## src/rtl/gate_sweep_unit_if.sv

```systemverilog
// Bundles the gate sweep unit's control and result signals.
// master: drives mode_subtask, signal_in, start and expected_table,
//         and observes the results.
// slave:  the gate sweep unit itself, which drives signal_out, busy,
//         done, truth_table and signal_match.
interface gate_sweep_unit_if #(
   parameter int unsigned N_IN = 3
);
   localparam int unsigned TT = 1 << N_IN;

   logic [2:0]      mode_subtask;
   logic [N_IN-1:0] signal_in;
   logic            start;
   logic [TT-1:0]   expected_table;
   logic            signal_out;
   logic            busy;
   logic            done;
   logic [TT-1:0]   truth_table;
   logic            signal_match;

   modport master (
      output mode_subtask, signal_in, start, expected_table,
      input  signal_out, busy, done, truth_table, signal_match
   );

   modport slave (
      input  mode_subtask, signal_in, start, expected_table,
      output signal_out, busy, done, truth_table, signal_match
   );
endinterface

```

## src/rtl/gate_sweep_unit.sv

```systemverilog
// Gate sweep unit: evaluates a selectable N_IN-input reduction gate on a
// manual input vector while idle, and on request sweeps every input
// vector to capture the full truth table and compare it against a
// reference table.
// Ports:
//   clk    - rising-edge clock
//   rst_n  - asynchronous active-low reset
//   bus    - slave side of gate_sweep_unit_if (mode/vector/start/reference
//            in; signal_out/busy/done/truth_table/signal_match out)
module gate_sweep_unit #(
   parameter int unsigned N_IN = 3
) (
   input logic             clk,
   input logic             rst_n,
   gate_sweep_unit_if.slave bus
);
   localparam int unsigned TT = 1 << N_IN;
   localparam int unsigned CW = N_IN + 1;

   localparam logic [1:0] IDLE  = 2'b00;
   localparam logic [1:0] SWEEP = 2'b01;
   localparam logic [1:0] DONE  = 2'b10;

   logic [1:0]    state_q, state_d;
   logic [CW-1:0] count_q, count_d;
   logic [2:0]    mode_q, mode_d;
   logic          signal_out_q, signal_out_d;
   logic          busy_q, busy_d;
   logic          done_q, done_d;
   logic [TT-1:0] truth_table_q, truth_table_d;
   logic          signal_match_q, signal_match_d;
   logic          sweep_bit;

   // Reduction gate selected by mode; modes 6/7 give constant 0.
   function automatic logic gate_f(input logic [2:0] m, input logic [N_IN-1:0] v);
      logic r;
      r = 1'b0;
      case (m)
         3'd0:    r = &v;
         3'd1:    r = |v;
         3'd2:    r = ~&v;
         3'd3:    r = ~|v;
         3'd4:    r = ^v;
         3'd5:    r = ~^v;
         default: r = 1'b0;
      endcase
      return r;
   endfunction

   // Next-state and output logic.
   always_comb begin
      state_d        = state_q;
      count_d        = count_q;
      mode_d         = mode_q;
      signal_out_d   = signal_out_q;
      truth_table_d  = truth_table_q;
      signal_match_d = signal_match_q;
      sweep_bit      = gate_f(mode_q, count_q[N_IN-1:0]);

      case (state_q)
         IDLE: begin
            signal_out_d = gate_f(bus.mode_subtask, bus.signal_in);
            if (bus.start) begin
               state_d        = SWEEP;
               mode_d         = bus.mode_subtask;
               count_d        = '0;
               truth_table_d  = '0;
               signal_match_d = 1'b0;
            end
         end
         SWEEP: begin
            truth_table_d[count_q[N_IN-1:0]] = sweep_bit;
            signal_out_d = sweep_bit;
            count_d      = count_q + CW'(1);
            // Leave on the write of the last index so count never wraps here.
            if (count_q == CW'(TT - 1)) begin
               state_d = DONE;
            end
         end
         DONE: begin
            signal_match_d = (truth_table_q == bus.expected_table);
            state_d        = IDLE;
         end
         default: state_d = IDLE;
      endcase

      // Status flags are registered copies of the upcoming state.
      busy_d = (state_d == SWEEP);
      done_d = (state_d == DONE);
   end

   // State and output registers.
   always_ff @(posedge clk or negedge rst_n) begin
      if (!rst_n) begin
         state_q        <= IDLE;
         count_q        <= '0;
         mode_q         <= '0;
         signal_out_q   <= 1'b0;
         busy_q         <= 1'b0;
         done_q         <= 1'b0;
         truth_table_q  <= '0;
         signal_match_q <= 1'b0;
      end else begin
         state_q        <= state_d;
         count_q        <= count_d;
         mode_q         <= mode_d;
         signal_out_q   <= signal_out_d;
         busy_q         <= busy_d;
         done_q         <= done_d;
         truth_table_q  <= truth_table_d;
         signal_match_q <= signal_match_d;
      end
   end

   assign bus.signal_out   = signal_out_q;
   assign bus.busy         = busy_q;
   assign bus.done         = done_q;
   assign bus.truth_table  = truth_table_q;
   assign bus.signal_match = signal_match_q;
endmodule

```

## src/flat_wrapper.sv

```systemverilog
// flat-port wrapper written by rule: the top's interface ports become plain ports
module gate_sweep_unit_flat 
#(
   parameter int unsigned N_IN = 3
)
  (clk, rst_n, bus_mode_subtask, bus_signal_in, bus_start, bus_expected_table, bus_signal_out, bus_busy, bus_done, bus_truth_table, bus_signal_match);
  gate_sweep_unit_if #(.N_IN(N_IN)) bus_i ();
  input logic clk;
  input logic rst_n;
  input wire logic [$bits(bus_i.mode_subtask)-1:0] bus_mode_subtask;
  input wire logic [$bits(bus_i.signal_in)-1:0] bus_signal_in;
  input wire logic [$bits(bus_i.start)-1:0] bus_start;
  input wire logic [$bits(bus_i.expected_table)-1:0] bus_expected_table;
  output wire logic [$bits(bus_i.signal_out)-1:0] bus_signal_out;
  output wire logic [$bits(bus_i.busy)-1:0] bus_busy;
  output wire logic [$bits(bus_i.done)-1:0] bus_done;
  output wire logic [$bits(bus_i.truth_table)-1:0] bus_truth_table;
  output wire logic [$bits(bus_i.signal_match)-1:0] bus_signal_match;
  assign bus_i.mode_subtask = bus_mode_subtask;
  assign bus_i.signal_in = bus_signal_in;
  assign bus_i.start = bus_start;
  assign bus_i.expected_table = bus_expected_table;
  assign bus_signal_out = bus_i.signal_out;
  assign bus_busy = bus_i.busy;
  assign bus_done = bus_i.done;
  assign bus_truth_table = bus_i.truth_table;
  assign bus_signal_match = bus_i.signal_match;
  gate_sweep_unit #(.N_IN(N_IN)) u_core (.clk(clk), .rst_n(rst_n), .bus(bus_i));
endmodule
```

## config.mk

```make
export PLATFORM = ihp-sg13g2
export DESIGN_NAME = gate_sweep_unit_flat
export DESIGN_NICKNAME = d
export VERILOG_FILES = /design/src/rtl/gate_sweep_unit_if.sv /design/src/rtl/gate_sweep_unit.sv /design/src/flat_wrapper.sv
export SDC_FILE = /design/constraint.sdc
export NUM_CORES = 1
export LEC_CHECK = 0
export ABC_AREA = 0
export BUFFER_PORTS_ARGS = -buffer_cell sg13g2_buf_1
export CORE_MARGIN = 22
export CORE_UTILIZATION = 40
export CTS_CLUSTER_DIAMETER = 120
export CTS_CLUSTER_SIZE = 4
export DETAILED_ROUTE_END_ITERATION = 10
export PLACE_DENSITY = 0.59
export SYNTH_ARGS = -nofsm -noshare
export SYNTH_HDL_FRONTEND = slang
export SYNTH_SLANG_ARGS = --single-unit
```

## constraint.sdc

```tcl
create_clock -name clk -period 1.2 [get_ports clk]
set_input_delay 0.24 -clock clk [delete_from_list [all_inputs] [get_ports clk]]
set_output_delay 0.24 -clock clk [all_outputs]
set_load 0.03 [all_outputs]
```

## ihp-sg13g2_excerpts/config.mk

```make
# From ihp-sg13g2/config.mk (excerpt)
# A value set with ?= is a default, which the design's own settings replace.
export DONT_USE_CELLS += \
sg13g2_lgcp_1 \
sg13g2_sighold \
sg13g2_slgcp_1 \
sg13g2_dfrbp_2
export CORE_MARGIN ?= 17.5
export PLACE_DENSITY ?= 0.65
export MIN_ROUTING_LAYER    ?= Metal2
export MAX_ROUTING_LAYER    ?= Metal5
```

## ihp-sg13g2_excerpts/tech.lef

```lef
# From ihp-sg13g2/lef/sg13g2_tech.lef (excerpt)
LAYER Metal1
  TYPE ROUTING ;
  DIRECTION HORIZONTAL ;
  PITCH 0.42 ;
  WIDTH 0.16 ;
END Metal1
LAYER Metal2
  TYPE ROUTING ;
  DIRECTION VERTICAL ;
  PITCH 0.48 ;
  WIDTH 0.20 ;
END Metal2
LAYER Metal3
  TYPE ROUTING ;
  DIRECTION HORIZONTAL ;
  PITCH 0.42 ;
  WIDTH 0.20 ;
END Metal3
LAYER Metal4
  TYPE ROUTING ;
  DIRECTION VERTICAL ;
  PITCH 0.48 ;
  WIDTH 0.20 ;
END Metal4
LAYER Metal5
  TYPE ROUTING ;
  DIRECTION HORIZONTAL ;
  PITCH 0.42 ;
  WIDTH 0.20 ;
END Metal5
# From ihp-sg13g2/lef/sg13g2_stdcell.lef (excerpt)
SITE CoreSite
  CLASS CORE ;
  SIZE 0.48 BY 3.78 ;
END CoreSite
```

## ihp-sg13g2_excerpts/setRC.tcl

```tcl
# From ihp-sg13g2/setRC.tcl (excerpt)
# kohm/um and pF/um, for estimates until the routed wires are extracted.
set_layer_rc -layer Metal2 -resistance 2.53519E-03 -capacitance 1.69121E-04
set_layer_rc -layer Metal3 -resistance 1.54329E-03 -capacitance 1.82832E-04
set_layer_rc -layer Metal4 -resistance 6.31424E-04 -capacitance 1.66454E-04
set_layer_rc -layer Metal5 -resistance 6.84051E-04 -capacitance 8.57431E-05
set_wire_rc -signal -resistance 2.07259E-03 -capacitance 1.73072E-04
set_wire_rc -clock -resistance 2.48603E-03 -capacitance 1.44812E-04
```

## ihp-sg13g2_excerpts/cells.lib

```liberty
/* Parts of the Liberty data used for synthesis and timing (excerpt, values as in the source).
   Cells: for some kinds of gate, the type with the most instances after synthesis of the first run.
   Some cells of the worst setup path after synthesis of the first run are included. Some of that
   path's arcs have their delay table, with only the index points near the path's slews and loads.
   Where several tables fit an arc's edges, the slowest sets its delay; tables that set no delay on
   this path are left out. Other cells, attributes and tables are omitted. */
/* ihp-sg13g2/lib/sg13g2_stdcell_typ_1p20V_25C.lib */
library (sg13g2_stdcell_typ_1p20V_25C) {
  delay_model : table_lookup;
  capacitive_load_unit (1,pf);
  leakage_power_unit : "1pW";
  time_unit : "1ns";
  voltage_unit : "1V";
  nom_temperature : 25;
  nom_voltage : 1.2;
  operating_conditions (sg13g2_stdcell_typ_1p20V_25C) {
    process : 1;
    temperature : 25;
    voltage : 1.2;
  }
  lu_table_template (TIMING_DELAY_7x7ds1) {
    variable_1 : input_net_transition;
    variable_2 : total_output_net_capacitance;
  }
  cell (sg13g2_a221oi_1) {
    area : 14.5152;
    pin (Y) {
      direction : "output";
      function : "!((A1*A2)+(B1*B2)+C1)";
      timing () {
        related_pin : "A2";
        timing_sense : negative_unate;
        timing_type : combinational;
        when : "(A1 * B1 * !B2 * !C1)";
        cell_rise (TIMING_DELAY_7x7ds1) {
          index_1 ("0.0186, 0.0966");
          index_2 ("0.001, 0.0234");
          values ( \
            "0.118621, 0.318279", \
            "0.148888, 0.349803" \
          );
        }
      }
    }
    pin (A1) {
      direction : "input";
      capacitance : 0.00296655;
    }
    pin (A2) {
      direction : "input";
      capacitance : 0.00300247;
    }
    pin (B1) {
      direction : "input";
      capacitance : 0.00292453;
    }
    pin (B2) {
      direction : "input";
      capacitance : 0.00302059;
    }
    pin (C1) {
      direction : "input";
      capacitance : 0.0028559;
    }
  }
  cell (sg13g2_and2_2) {
    area : 10.8864;
    pin (X) {
      direction : "output";
      function : "(A*B)";
      timing () {
        related_pin : "A";
        timing_sense : positive_unate;
        timing_type : combinational;
        cell_fall (TIMING_DELAY_7x7ds1) {
          index_1 ("0.0186, 0.0966");
          index_2 ("0.001, 0.0468");
          values ( \
            "0.0697202, 0.133796", \
            "0.107872, 0.173003" \
          );
        }
      }
    }
    pin (A) {
      direction : "input";
      capacitance : 0.00253864;
    }
    pin (B) {
      direction : "input";
      capacitance : 0.00255322;
    }
  }
  cell (sg13g2_buf_16) {
    area : 45.36;
    pin (X) {
      direction : "output";
      function : "A";
      timing () {
        related_pin : "A";
        timing_sense : positive_unate;
        timing_type : combinational;
        cell_fall (TIMING_DELAY_7x7ds1) {
          index_1 ("0.0186, 0.0966");
          index_2 ("0.001, 0.3744");
          values ( \
            "0.0631229, 0.12956", \
            "0.100157, 0.167888" \
          );
        }
      }
    }
    pin (A) {
      direction : "input";
      capacitance : 0.0170499;
    }
  }
  cell (sg13g2_dfrbpq_1) {
    area : 48.9888;
    cell_leakage_power : 510.516;
    pin (Q) {
      direction : "output";
      function : "IQ";
    }
    pin (CLK) {
      direction : "input";
      capacitance : 0.00276968;
    }
    pin (D) {
      direction : "input";
      capacitance : 0.00141962;
    }
    pin (RESET_B) {
      direction : "input";
      capacitance : 0.00508666;
    }
    ff (IQ,IQN) {
      clear : "RESET_B'";
      clocked_on : "CLK";
      next_state : "D";
    }
  }
  cell (sg13g2_mux2_1) {
    area : 18.144;
    pin (X) {
      direction : "output";
      function : "(!S*A0)+(S*A1)";
      timing () {
        related_pin : "A1";
        timing_sense : positive_unate;
        timing_type : combinational;
        cell_fall (TIMING_DELAY_7x7ds1) {
          index_1 ("0.0186, 0.0966");
          index_2 ("0.001, 0.0234");
          values ( \
            "0.0969935, 0.171768", \
            "0.128675, 0.204437" \
          );
        }
      }
    }
    pin (A0) {
      direction : "input";
      capacitance : 0.00278055;
    }
    pin (A1) {
      direction : "input";
      capacitance : 0.00288461;
    }
    pin (S) {
      direction : "input";
      capacitance : 0.00505031;
    }
  }
  cell (sg13g2_nand2_1) {
    area : 7.2576;
    cell_leakage_power : 81.2456;
    pin (Y) {
      direction : "output";
      function : "!(A*B)";
    }
    pin (A) {
      direction : "input";
      capacitance : 0.00288593;
    }
    pin (B) {
      direction : "input";
      capacitance : 0.00297812;
    }
  }
  cell (sg13g2_nand2b_2) {
    area : 14.5152;
    pin (Y) {
      direction : "output";
      function : "!(!A_N*B)";
      timing () {
        related_pin : "A_N";
        timing_sense : positive_unate;
        timing_type : combinational;
        cell_fall (TIMING_DELAY_7x7ds1) {
          index_1 ("0.0186, 0.0966");
          index_2 ("0.001, 0.0468");
          values ( \
            "0.0842136, 0.188233", \
            "0.122387, 0.226631" \
          );
        }
      }
    }
    pin (A_N) {
      direction : "input";
      capacitance : 0.00219968;
    }
    pin (B) {
      direction : "input";
      capacitance : 0.00561566;
    }
  }
  cell (sg13g2_nor2b_1) {
    area : 9.072;
    cell_leakage_power : 130.258;
    pin (Y) {
      direction : "output";
      function : "!(A+!B_N)";
    }
    pin (A) {
      direction : "input";
      capacitance : 0.00292348;
    }
    pin (B_N) {
      direction : "input";
      capacitance : 0.00226593;
    }
  }
  cell (sg13g2_nor3_2) {
    area : 16.3296;
    pin (Y) {
      direction : "output";
      function : "!(A+B+C)";
      timing () {
        related_pin : "C";
        timing_sense : negative_unate;
        timing_type : combinational;
        cell_fall (TIMING_DELAY_7x7ds1) {
          index_1 ("0.0186, 0.0966, 0.174");
          index_2 ("0.001, 0.0468");
          values ( \
            "0.0219158, 0.0750388", \
            "0.0433905, 0.121461", \
            "0.0543906, 0.156197" \
          );
        }
      }
    }
    pin (A) {
      direction : "input";
      capacitance : 0.00575969;
    }
    pin (B) {
      direction : "input";
      capacitance : 0.0057518;
    }
    pin (C) {
      direction : "input";
      capacitance : 0.00557185;
    }
  }
  cell (sg13g2_o21ai_1) {
    area : 9.072;
    cell_leakage_power : 126.64;
    pin (Y) {
      direction : "output";
      function : "!((A1+A2)*B1)";
    }
    pin (A1) {
      direction : "input";
      capacitance : 0.00337155;
    }
    pin (A2) {
      direction : "input";
      capacitance : 0.0033406;
    }
    pin (B1) {
      direction : "input";
      capacitance : 0.00320963;
    }
  }
}
```

# Cells and area after synthesis of the first run, for the excerpt's cell types
[synth_cell_usage] lib_cell="dfrbpq_1" count=19 area_um2=930.8
[synth_cell_usage] lib_cell="o21ai_1" count=13 area_um2=117.9
[synth_cell_usage] lib_cell="nor2b_1" count=12 area_um2=108.9
[synth_cell_usage] lib_cell="nand2_1" count=10 area_um2=72.6
[synth_cell_usage] lib_cell="mux2_1" count=9 area_um2=163.3
[synth_cell_usage] lib_cell="a221oi_1" count=4 area_um2=58.1
[synth_cell_usage] lib_cell="buf_16" count=1 area_um2=45.4
[synth_cell_usage] lib_cell="nor3_2" count=1 area_um2=16.3
[synth_cell_usage] lib_cell="nand2b_2" count=1 area_um2=14.5
[synth_cell_usage] lib_cell="and2_2" count=1 area_um2=10.9
[synth_cell_usage] lib_cell="types not in the excerpt (18)" count=60 area_um2=613.2
[synth_cell_usage] lib_cell="all cells" count=131 area_um2=2151.8

# Slew, load and delay along the worst setup path after synthesis of the first run
# OpenSTA, ideal clock, no wires.
[synth_path_start] path_kind="register -> register" launch_clk_at_ns=0.0000
[synth_arcs] lib_cell="dfrbpq_1" pins="CLK to Q" edges="rise to fall" input_slew_ns=0.0000 fanout=1 output_load_pF=0.0168 arc_delay_ns=0.1839 t_out_ns=0.1839
[synth_arcs] lib_cell="buf_16" pins="A to X" edges="fall to fall" input_slew_ns=0.0597 fanout=10 output_load_pF=0.0344 arc_delay_ns=0.0886 t_out_ns=0.2725
[synth_arcs] lib_cell="and2_2" pins="A to X" edges="fall to fall" input_slew_ns=0.0238 fanout=3 output_load_pF=0.0086 arc_delay_ns=0.0828 t_out_ns=0.3554
[synth_arcs] lib_cell="a21o_1" pins="B1 to X" edges="fall to fall" input_slew_ns=0.0306 fanout=2 output_load_pF=0.0059 arc_delay_ns=0.1092 t_out_ns=0.4646
[synth_arcs] lib_cell="a221oi_1" pins="A2 to Y" edges="fall to rise" input_slew_ns=0.0360 fanout=1 output_load_pF=0.0057 arc_delay_ns=0.1677 t_out_ns=0.6323
[synth_arcs] lib_cell="nor3_2" pins="C to Y" edges="rise to fall" input_slew_ns=0.1409 fanout=3 output_load_pF=0.0083 arc_delay_ns=0.0643 t_out_ns=0.6966
[synth_arcs] lib_cell="nand2b_2" pins="A_N to Y" edges="fall to fall" input_slew_ns=0.0479 fanout=7 output_load_pF=0.0199 arc_delay_ns=0.1415 t_out_ns=0.8381
[synth_arcs] lib_cell="mux2_1" pins="A1 to X" edges="fall to fall" input_slew_ns=0.0861 fanout=1 output_load_pF=0.0014 arc_delay_ns=0.1259 t_out_ns=0.9640
[synth_path_end] arrival_time_ns=0.9640 required_time_ns=1.0778 slack_ns=0.1138

==> impl_results.md, run 1 <==
- TritonCTS clock tree: built
- Cell area power density: 1170 nW/um2
- Initial antenna violation count: 0
- Hold Startpoint: bus_mode_subtask[0]
- Xor and xnor area share after synthesis: 6.75%
- CP max-delay cell: dfrbpq_2
- First-pass GRT wire length: 6850 um
- Crit Path Category: reg2reg
- DIE AREA: 13800 um2
- R2R Path Start: u_core.count_q[2]$_DFFE_PN0P_
- Worst R2R End: u_core.bus.truth_table[1]$_DFFE_PN0P_
- # diodes: 0
- Number of port buffers: 28
- Clock Latency Late Sink: 0.19 ns
- Largest net degree at the start of global routing: 9
- Final worst-path cycle share: 93.2%
- Critical-path cell list: and2_2 -> a21o_1 -> a221oi_1 -> nor3_2 -> nand2b_2 -> mux2_1
- Die Height: 117 um
- Max Cap Violations: 0
- Cell taking the most area after synthesis: dfrbpq_1
- Drt total wl: 4180 um
- Synth area leaders: dfrbpq_1 43%, mux2_1 7.6%, o21ai_1 5.5%
- Final GP Congestion: 0.528
- Synth Area per Inst: 16.4 um2
- Status: finished clean
- Compound-Gate Fraction of Synth Area: 12.9%
- TritonCTS Buffers: 5
- Top delay family on crit path: simple AND/OR/NAND/NOR gates
- Largest fanout on the critical path: 7
- Final hold violation count: 0
- Synth Warn #: 1
- Crit path largest cell delay: 0.21 ns
- Netlist cell types: 28
- Starting Density: 41.1%
- Mapped Area: 2150 um2
- Routed vias: 1006
- Drt via density: 5.85
- Clock Sink Count: 19
- WHS Path Cells: 3
- Final net count: 190
- Final Slew Violations: 0
- Vias in the first global route: 1102
- ANT nets after route: 0
- Floorplan Core Area: 5240 um2
- Period minus WS final: 1.12 ns
- Required time worst endpoint: 1.27 ns
- Syn nets: 148
- Setup tns final: 0 ns
- # Taps: 0
- RSZ-0062 raised after global routing: false
- Max VDD drop: 7980 uV
- Worst Hold Path EP: u_core.mode_q[0]$_DFFE_PN0P_
- Die width: 117 um
- Clock root buffer: buf_4
- Drt first pass iters: 4
- Avg WL per Cell: 24.3 um
- # IOs: 29
- Critical Path AT: 1.19 ns
- Reg2reg path depth: 6
- Max Fclk: 0.894 GHz
- Layout cell share with drive strength beyond 1: 8.72%
- H-Tree Depth: 2
- Max-fanout violation count: 0
- Syn Inst Count: 131
- Crit end category: register
- Startpoint Class: register
- Remaining DRCs: 0
- Post-detailed-placement half-perimeter wirelength: 3390 um
- Yosys top cell area share: 43.3%
- Total GRT Usage: 4.47%
- Synthesis-stage register bit count: 19
- Slew of the pin with the lowest slew margin: 0.215 ns
- Total grt overflow: 0
- Total power: 2850 uW
- # rows: 19
- Post-DP Area: 2330 um2
- Sequential area share after synthesis: 43.3%
- Mux cell area share after synthesis: 7.59%
- Rel. slew slack: 91.4%
- Longest Clk Path Bufs: 2
- Clock skew: 0.00507 ns
- Simple-gate share of the synthesized area: 22.8%
- Fin area: 2430 um2
- LEAKAGE: 0.181 uW
- R2r setup slk: 0.08 ns
- Min-Delay Path Class: in2reg
- Worst-path clk slew: 0.04 ns
- Buf/Inv on CP: 0
- Iteration-0 DRC Markers: 62
- Synthesis-to-finish area growth: 12.9%
- Largest family of logic cells by synthesized area: simple AND/OR/NAND/NOR gates
- Setup violators final: 0
==> power breakdown <==
part | switching (uW) | internal, uW | total [uW]
clock | 148 | 156 | 304
sequential | 153 | 1230 | 1380
combinational | 639 | 524 | 1160
total | 940 | 1910 | 2850
==> flip-flops by register name (all words and copies together) (netlist names) <==
signal	flops
u_core.bus.truth_table	8
u_core.bus.signal_out	1
u_core.bus.signal_match	1
u_core.mode_q	3
u_core.bus.done	1
u_core.count_q	4
u_core.bus.busy	1
==> worst register-to-register path: cells and delay by family, from the launching register on <==
kind | cells | stage delay, ns
mux | 1 | 0.15
compound gates | 2 | 0.30
flops | 1 | 0.21
simple gates | 3 | 0.34
==> worst max-delay path by stage <==
stage                                              from                               endpoint  slack, ns  depth (start not counted)
after floorplan           u_core.count_q[1]$_DFFE_PN0P_  u_core.bus.truth_table[0]$_DFFE_PN0P_       0.11                          7
after global placement                 bus_signal_in[2]      u_core.bus.signal_out$_DFFE_PN0P_       0.06                          7
after detailed placement  u_core.count_q[1]$_DFFE_PN0P_  u_core.bus.truth_table[1]$_DFFE_PN0P_       0.04                          6
after CTS                 u_core.count_q[1]$_DFFE_PN0P_  u_core.bus.truth_table[1]$_DFFE_PN0P_       0.02                          6
after global routing      u_core.count_q[1]$_DFFE_PN0P_  u_core.bus.truth_table[6]$_DFFE_PN0P_      0.009                          6
final                     u_core.count_q[2]$_DFFE_PN0P_  u_core.bus.truth_table[1]$_DFFE_PN0P_       0.08                          6
==> kinds of logic (layout without fill, tap and decap cells) <==
group | count (synthesis) | in the layout
simple gates | 55 | 55
compound gates | 26 | 26
flops | 19 | 19
buf+inv | 12 | 53
xor+xnor | 10 | 10
mux | 9 | 9
==> cells in the final DEF, fill, tap and decap left out, drive strengths merged <==
cell,instances
nor2,11
a22oi,3
nand2b,5
nand2,10
dfrbpq,19
xor2,3
a21oi,2
nor3,8
mux2,9
a21o,4
nor2b,12
and2,3
o21ai,13
nor4,2
xnor2,7
or2,1
buf,45
nand4,2
inv,8
nand3b,1
a221oi,4
==> metrics by stage <==
step / hold slack (ns) / util, % / cells / worst slack (ns)
after detailed placement: 0.278 / 44.4 / 164 / 0.0363
after global routing: 0.288 / 46.4 / 172 / 0.00902
after global placement: 0.273 / 44.4 / 164 / 0.0621
after CTS: 0.267 / 45.9 / 170 / 0.0207
final: 0.264 / 46.4 / 172 / 0.0816
after floorplan: 0.254 / - / 131 / 0.114
==> metal layers <==
| layer | wire length (um) | share of wire (%) | vias up | GRT usage (%) |
|---|---|---|---|---|
| Metal5 | 0 | 0 | - | 0 |
| Metal4 | 78 | 1.9 | 0 | 0 |
| Metal3 | 1910 | 46 | 18 | 7.13 |
| Metal2 | 2190 | 52 | 442 | 11.3 |
| Metal1 | - | - | 546 | - |
==> synth_stat cells <==
library cell  instances
nor4_1                2
buf_2                 1
xor2_1                3
and2_1                2
nand2b_1              4
buf_4                 2
xnor2_1               7
nand4_1               2
a21o_1                4
dfrbpq_1             19
nand2b_2              1
nor2_1               10
nor3_1                7
o21ai_1              13
nor3_2                1
buf_8                 1
a22oi_1               3
nor2b_1              12
nand3b_1              1
or2_1                 1
nor2_2                1
mux2_1                9
a21oi_1               2
a221oi_1              4
buf_16                1
and2_2                1
inv_1                 7
nand2_1              10
==> layout make-up <==
cell class / instances / area [um2]
Clock buffer: 5 / 72.6
Sequential cell: 19 / 934
Multi-Input combinational cell: 100 / 1080
Fill cell: 341 / 2810
Clock inverter: 1 / 5.44
Inverter: 7 / 38.1
Timing Repair Buffer: 40 / 303
==> repair_timing <==
item,CTS,global route
setup buffers,0,2
endpoints found under the setup margin,0,7
resized for setup,0,3
hold buffers,0,0
Note: power is estimated with default switching activity, not from simulation.
==> inputs of run 2 (changes only) <==
- clock period: 1.2 -> 1.3 ns (I/O delays scaled with it)
==> impl_results.md, run 2 (synthesized netlist as in run 1, its figures left out) <==
- Rel. slew slack: 90.9% (-0.55 points)
- Hold buffers post-CTS: 0 (unchanged)
- Final hold violation count: 0 (unchanged)
- Post-detailed-placement half-perimeter wirelength: 3320 um (-2.3%)
- H-Tree Depth: 2 (unchanged)
- Iteration-0 DRC Markers: 120 (+94%)
- Total grt overflow: 0 (unchanged)
- Final net count: 187 (-1.6%)
- Startpoint Class: register
- Die width: 117 um (unchanged)
- Status: finished clean
- Vias in the first global route: 1076 (-2.4%)
- Required time worst endpoint: 1.37 ns (+0.10 ns)
- Crit Path Category: reg2reg
- Max Fclk: 0.861 GHz (-3.7%)
- Min-Delay Path Class: reg2reg
- Max Cap Violations: 0 (unchanged)
- First-pass GRT wire length: 6600 um (-3.7%)
- Die Height: 117 um (unchanged)
- CP max-delay cell: dfrbpq_1
- RSZ-0062 raised after global routing: false
- Setup Fix Bufs, Post-CTS: 0 (unchanged)
- TritonCTS Buffers: 5 (unchanged)
- DIE AREA: 13800 um2 (unchanged)
- Reg2reg path depth: 6 (unchanged)
- Final worst-path cycle share: 89.4% (-3.8 points)
- Largest fanout on the critical path: 7 (unchanged)
- Max FFs per register: 8 (unchanged)
- Initial antenna violation count: 0 (unchanged)
- Number of port buffers: 28 (unchanged)
- ANT nets after route: 0 (unchanged)
- Setup violators final: 0 (unchanged)
- # Taps: 0 (unchanged)
- WHS Path Cells: 1 (-2)
- # diodes: 0 (unchanged)
- Hold Startpoint: u_core.count_q[3]$_DFFE_PN0P_
- TritonCTS clock tree: built
- Slew of the pin with the lowest slew margin: 0.229 ns (+0.0137 ns)
- Final GP Congestion: 0.526 (-0.38%)
- Longest Clk Path Bufs: 2 (unchanged)
- Crit end category: register
- Routed vias: 1042 (+3.6%)
- R2R Path Start: u_core.count_q[1]$_DFFE_PN0P_
- Worst R2R End: u_core.bus.truth_table[4]$_DFFE_PN0P_
- Critical Path AT: 1.23 ns (+0.04 ns)
- Floorplan Core Area: 5240 um2 (unchanged)
- Clock skew: 0.00498 ns (-0.0000927 ns)
- Drt total wl: 4130 um (-1.3%)
- Crit path largest cell delay: 0.23 ns (+0.02 ns)
- Clock Latency Late Sink: 0.19 ns (about the same)
- Setup Slack @ Placement: 0.146 ns (+0.110 ns)
- Remaining DRCs: 0 (unchanged)
- Top delay family on crit path: simple AND/OR/NAND/NOR gates
- Cell area power density: 1080 nW/um2 (-8.0%)
- LEAKAGE: 0.188 uW (+3.5%)
- Cells after DPL: 163 (-0.61%)
- CTS resizes: 0 (unchanged)
- Drt via density: 6.17 (+5.4%)
- Max VDD drop: 6600 uV (-17%)
- # rows: 19 (unchanged)
- Worst setup margin: 0.138 ns (+0.0566 ns)
- Max-fanout violation count: 0 (unchanged)
- Most frequent cells in the layout: 36 x buf_1, 19 x dfrbpq_1, 13 x o21ai_1
- Clock Sink Count: 19 (unchanged)
- Worst Hold Path EP: u_core.bus.done$_DFF_PN0_
- Final Slew Violations: 0 (unchanged)
- Buf/Inv on CP: 0 (unchanged)
- Worst-path clk slew: 0.04 ns (about the same)
- Layout cell share with drive strength beyond 1: 5.92% (-2.8 points)
- R2r setup slk: 0.14 ns (+0.06 ns)
- Period minus WS final: 1.16 ns (+0.0434 ns)
- Largest net degree at the start of global routing: 9 (unchanged)
- Most common cell after layout, fill and taps aside: buf_1
- # IOs: 29 (unchanged)
- Total GRT Usage: 4.38% (-0.097 points)
- Drt first pass iters: 4 (unchanged)
- Clock root buffer: buf_4
- Starting Density: 41.1% (unchanged)
- Avg WL per Cell: 24.4 um (+0.49%)
- Post-Layout Cell Count: 169 (-1.7%)
- Critical-path cell list: and2_2 -> a21o_1 -> a221oi_1 -> nor3_2 -> nand2b_2 -> mux2_1
- Synthesis-to-finish area growth: 11.2%
- Setup tns final: 0 ns (unchanged)
-- run 2: through the flow --
stage               area, um2  utilization (%)  power [uW]  hold slack, ns
floorplan                2150                -        2140           0.254
global placement         2320             44.2        2310           0.268
detailed placement       2320             44.2        2320           0.276
CTS                      2390             45.7        2600           0.287
global route             2390             45.7        2750           0.288
finish                   2390             45.7        2580           0.285
-- run 2: where the power goes --
part	total, uW	switching, uW	internal, uW
logic	1030	570	459
registers	1270	145	1130
clock network	279	135	144
-- run 2: metal layers --
layer   global-route usage, %  vias to the layer above  wire (um)
Metal2                   11.1                      479       2130
Metal1                      -                      540          -
Metal4                      0                        0        115
Metal3                   6.90                       23       1890
Metal5                      0                        -          0
-- run 2: final cells by class --
class	count	area [um2]
Clock buffer	5	72.6
Clock inverter	1	5.44
Timing Repair Buffer	37	270
Fill cell	320	2850
Sequential cell	19	931
Inverter	7	38.1
Multi-Input combinational cell	100	1080
-- run 2: how the worst max path moves through the flow --
stage                             startpoint                                    end  slack [ns]  cells after the start
2_1_floorplan  u_core.count_q[1]$_DFFE_PN0P_  u_core.bus.truth_table[0]$_DFFE_PN0P_        0.21                      7
3_3_place_gp                bus_signal_in[2]      u_core.bus.signal_out$_DFFE_PN0P_        0.13                      7
3_5_place_dp                bus_signal_in[1]      u_core.bus.signal_out$_DFFE_PN0P_        0.15                      7
4_1_cts        u_core.count_q[1]$_DFFE_PN0P_  u_core.bus.truth_table[4]$_DFFE_PN0P_        0.13                      6
5_1_grt        u_core.count_q[1]$_DFFE_PN0P_  u_core.bus.truth_table[4]$_DFFE_PN0P_        0.03                      6
6_report       u_core.count_q[1]$_DFFE_PN0P_  u_core.bus.truth_table[4]$_DFFE_PN0P_        0.14                      6
